$ cat config.mk
export PLATFORM = asap7
export DESIGN_NAME = branch_predictor
export DESIGN_NICKNAME = d
export VERILOG_FILES = /design/src/rtl/branch_predictor.sv
export SDC_FILE = /design/constraint.sdc
export NUM_CORES = 2
export LEC_CHECK = 0
export BUFFER_PORTS_ARGS = -buffer_cell BUFx2_ASAP7_75t_R
export CORE_MARGIN = 1
export CORE_UTILIZATION = 35
export CORNER = WC
export DETAILED_ROUTE_END_ITERATION = 12
export PLACE_DENSITY_LB_ADDON = 0.05
export SYNTH_ARGS = -nofsm -noshare
export SYNTH_HDL_FRONTEND = slang
export SYNTH_SLANG_ARGS = --single-unit
$ cat constraint.sdc
# times in ps, capacitances in fF
create_clock -name clk -period 1040 [get_ports clk]
set_input_delay 208 -clock clk [delete_from_list [all_inputs] [get_ports clk]]
set_output_delay 208 -clock clk [all_outputs]
set_load 0.5 [all_outputs]
$ cat src/rtl/branch_predictor.sv
// Fetch-side branch predictor: direct-mapped 2-bit counter table plus tagged BTB,
// trained by execute one edge after resolution, with saturating branch/mispredict totals.
module branch_predictor #(
  parameter int IDX_W  = 4,
  parameter int ADDR_W = 32,
  parameter int TAG_W  = ADDR_W - IDX_W - 2
) (
  input  logic              clk,
  input  logic              rst_n,
  input  logic [ADDR_W-1:0] if_pc,
  output logic              pred_taken,
  output logic [ADDR_W-1:0] pred_target,
  input  logic              upd_en,
  input  logic [ADDR_W-1:0] upd_pc,
  input  logic              upd_taken,
  input  logic [ADDR_W-1:0] upd_target,
  input  logic              upd_mispred,
  output logic [31:0]       br_cnt,
  output logic [31:0]       mispred_cnt
);

  localparam int DEPTH = 2 ** IDX_W;

  logic [1:0]        ctr_q    [DEPTH];
  logic [DEPTH-1:0]  valid_q;
  logic [TAG_W-1:0]  tag_q    [DEPTH];
  logic [ADDR_W-1:0] target_q [DEPTH];
  logic [31:0]       br_cnt_q, br_cnt_d;
  logic [31:0]       mis_cnt_q, mis_cnt_d;
  logic [1:0]        ctr_d;

  logic [IDX_W-1:0]  rd_idx, wr_idx;
  logic [TAG_W-1:0]  rd_tag, wr_tag;
  logic              hit;
  logic              unused_pc_bits;

  function automatic logic [1:0] sat_ctr(input logic [1:0] c, input logic taken);
    if (taken) return (c == 2'b11) ? c : c + 2'b01;
    else       return (c == 2'b00) ? c : c - 2'b01;
  endfunction

  function automatic logic [31:0] sat_inc32(input logic [31:0] v);
    return (v == 32'hFFFF_FFFF) ? v : v + 32'd1;
  endfunction

  assign rd_idx = if_pc[IDX_W+1:2];
  assign rd_tag = if_pc[ADDR_W-1:IDX_W+2];
  assign wr_idx = upd_pc[IDX_W+1:2];
  assign wr_tag = upd_pc[ADDR_W-1:IDX_W+2];
  assign unused_pc_bits = ^upd_pc[1:0];

  // Lookup reads registered state only, so a same-cycle update is never bypassed.
  assign hit         = valid_q[rd_idx] && (tag_q[rd_idx] == rd_tag);
  assign pred_taken  = hit && ctr_q[rd_idx][1];
  assign pred_target = pred_taken ? target_q[rd_idx] : if_pc + ADDR_W'(4);

  assign br_cnt      = br_cnt_q;
  assign mispred_cnt = mis_cnt_q;

  always_comb begin
    ctr_d     = sat_ctr(ctr_q[wr_idx], upd_taken);
    br_cnt_d  = br_cnt_q;
    mis_cnt_d = mis_cnt_q;
    if (upd_en) begin
      br_cnt_d = sat_inc32(br_cnt_q);
      if (upd_mispred) mis_cnt_d = sat_inc32(mis_cnt_q);
    end
  end

  always_ff @(posedge clk or negedge rst_n) begin
    if (!rst_n) begin
      for (int i = 0; i < DEPTH; i++) begin
        ctr_q[i]    <= 2'b01;
        tag_q[i]    <= '0;
        target_q[i] <= '0;
      end
      valid_q   <= '0;
      br_cnt_q  <= '0;
      mis_cnt_q <= '0;
    end else begin
      br_cnt_q  <= br_cnt_d;
      mis_cnt_q <= mis_cnt_d;
      if (upd_en) begin
        ctr_q[wr_idx] <= ctr_d;
        // Taken branches claim the BTB slot even if another PC owned it; counter is shared.
        if (upd_taken) begin
          valid_q[wr_idx]  <= 1'b1;
          tag_q[wr_idx]    <= wr_tag;
          target_q[wr_idx] <= upd_target;
        end
      end
    end
  end

endmodule

==> metrics.cfg <==
[pwr]
power.share.combinational_pct = 24.0
power.total_mw = 2.93
ir_worst_vdd_mv = 1.99
powerDensity_nw_per_um2 = 3210
netSwitchingPower_uw = 811
p_seq_share_pct = 42.4
switching_share_pct = 27.6
p_clk_share_pct = 33.6
leakage_nw = 8330
p_int_mw = 2.12

[synthesis]
yosys_warnings = 1
netlist-cell-type-count = 40
synth_common_cells = 1125 x AO21x1, 1040 x DFFASRHQNx1, 759 x NOR2x1, 472 x INVx1, 467 x BUFx2
synth-seq-area-share_pct = 49.0
postSynthAreaPerCell_sq_um = 0.141
yosys.area.top_type = DFFASRHQNx1
syn_area_sq_um = 804
yosysMostFrequentCell = AO21x1
synth_top_area_share_pct = 49.0
ys_top_cells_by_area = DFFASRHQNx1 49%, AO21x1 12%, NOR2x1 8.3%, OA211x2 5.9%, NAND2x1 4.2%
syn_inst = 5706
synth_seq_cells = 1040
synthFlopType = DFFASRHQNx1
async_flop_share_pct = 100

[detailed_routing]
first_pass_iters = 4
vias = 58465
vias_per_cell = 8.01
routed_wl_mm = 24.2
wire_per_inst_um = 3.32
drc_errors = 0
drtIter0Drc = 1494
ant_nets = 0

[floorplanning]
die_x_um = 49.9
placementRows = 177
initial_core_util_pct = 35.1
die_area_sq_um = 2490
io_pins = 198
dieHeight_um = 49.9
core_sq_um = 2290

[clock_network]
clkLatencyLatePin_ps = 131
clock_sinks = 1040
path_clk_slew_ps = 21
holdBufCountCts = 0
cts_buffer_depth = 3
htree_levels = 3
cts_tree = built
numCtsBuffers = 69
root_buffer = BUFx16f

[setup_path]
path_cells = BUFx12f, BUFx12f, BUFx12f, AND2x4, AO21x1, AO222x2, OR2x2, AO32x1, AO221x1, OR5x1, BUFx6f, BUFx6f, OR5x1, OA21x2, BUFx3
end_kind = output port
rr_worst_depth = 8
path_class = in2out
start_kind = input port
slowest_delay_ps = 85
cp_data_arrival_time_ps = 887
r2r-start = mispred_cnt[10]
regToRegEndpoint = mispred_cnt[29]
crit_path_frequent_cell = BUFx12f
r2r_slack_ps = 381
required_ps = 832
critPathSlowestCell = OR5x1
crit_path_max_fanout = 8

[place]
gp_congestion = 0.583
port_buffers = 195
dpl.cell_count = 7145
dp_hpwl_mm = 14.8

[sta]
fin_crit_sh_pct = 105
setup_slack_ps = -55.1
setup_violations = 32
tightest_slew_ps = 291
timing.final.crit_period_ps = 1095
fmax_mhz = 913
maxSlewViolCount = 0
hold_violations = 0
rsz0062_at_grt = true
fin_skew_ps = 10.4
final.setup.tns_ps = -1385
slew_headroom_pct = 8.99

[worst_hold_path]
min_delay_worst_endpoint = valid_q[13]
hp-class = reg2reg
worst_hold_path.num_cells = 1
holdCritStartpoint = valid_q[13]

[cells_and_area]
diodes = 0
seqCellArea_sq_um = 394
finalNetCount = 6904
fill_cells = 11526
instances_no_fill = 7297
area_growth_pct = 13.8
multi_input_area_sq_um = 352
drive_above_1_share_pct = 20.7

[status]
status = finished, violations left
violations = setup timing

[global_route]
track_usage_pct = 11.3
grt_max_degree = 87
grt_pass1_vias = 49803
grt_pass1_wl_mm = 34.0
grt-ovfl-total = 0

[job]
cap_viol_max_count = 0

==> repair_timing <==
| action | 4_1_cts | 5_1_grt |
|---|---|---|
| pin swaps | 22 | 8 |
| setup buffers | 17 | 3 |
| hold endpoints to repair | 0 | 0 |
| gates cloned | 8 | 2 |
| setup endpoints to repair | 32 | 32 |
| resized for setup | 150 | 9 |
==> layer usage <==
metal  vias to the layer above  routed length, um  track usage, %
M5                           2                498            1.92
M6                           0                  0               0
M4                         272               2050            2.63
M2                       34899              10100            28.4
M7                           -                  0               0
M3                        3043              11600            22.4
M1                       20249                  -               -
==> critical path, delay by kind of cell <==
family | cells | cell delay (ps)
buffers and inverters | 6 | 198
AND/OR/NAND/NOR | 4 | 234
AO/OA/AOI/OAI | 5 | 228
==> kinds of logic (layout without fill, tap and decap cells) <==
logic type	count (synthesis)	in the layout	synth area share, %
other	1	1040	0.00544
AND/OR/NAND/NOR	1829	1829	20.2
flip-flops	1040	1040	49.0
adder cells (fa/ha/maj)	2	2	0.0326
buffers and inverters	975	1084	7.23
AO/OA/AOI/OAI	1773	1773	21.7
XOR/XNOR	86	86	1.72
==> layout make-up <==
type | instances | area share [%]
inverter | 474 | 2.30
clock inverter | 11 | 0.177
clock buffer | 111 | 4.07
tap | 443 | 1.41
timing repair buffer | 488 | 5.49
tie | 1040 | 4.97
sequential | 1040 | 43.1
multi-input combinational | 3690 | 38.5
==> worst max path at each step <==
stage / from / to / slack [ps]
3_3_place_gp: if_pc[3] / pred_target[5] / -79
3_5_place_dp: if_pc[2] / pred_target[5] / -79
6_report: if_pc[2] / pred_target[5] / -55
2_1_floorplan: if_pc[3] / pred_target[28] / 40
4_1_cts: if_pc[2] / pred_target[13] / -42
5_1_grt: if_pc[2] / pred_target[27] / -62
==> layout by cell type (no fill, tap or decap), drive strengths merged, types with 13 or more instances in the layout <==
cell,n
AO21,1125
DFFASRHQN,1040
TIEHI,1040
NOR2,759
BUF,599
INV,482
OA211,406
NAND2,390
AND3,267
AND2,150
OR3,134
OA21,90
OAI21,85
XNOR2,66
OR5,37
OR2,35
OR4,27
XOR2,20
AOI21,19
AND4,16
OA33,13
==> power groups by stage <==
stage          Clock (mW)  Combinational, mW  Sequential (mW)
2_1_floorplan           0              0.582             1.24
3_3_place_gp            0              0.685             1.26
3_5_place_dp            0              0.688             1.26
4_1_cts             0.999              0.701             1.25
5_1_grt              1.03              0.742             1.26
6_report            0.986              0.703             1.24
==> stage by stage <==
step / util [%] / hold WS (ps) / setup slack, ps / instance area (sq um)
final: 40.0 / 79.6 / -55.1 / 915
after global routing: 40.0 / 81.8 / -61.8 / 915
after CTS: 39.9 / 79.9 / -42.0 / 914
after detailed placement: 37.8 / 79.0 / -79.1 / 866
after global placement: 37.8 / 80.2 / -78.6 / 866
after floorplan: - / 76.1 / 40.2 / 849
==> registers in the layout, summed over array words and instances (netlist names) <==
name         count
mispred_cnt     32
tag_q          416
br_cnt          32
valid_q         16
ctr_q           32
target_q       512
No activity file was read; power rests on OpenSTA's default activity.
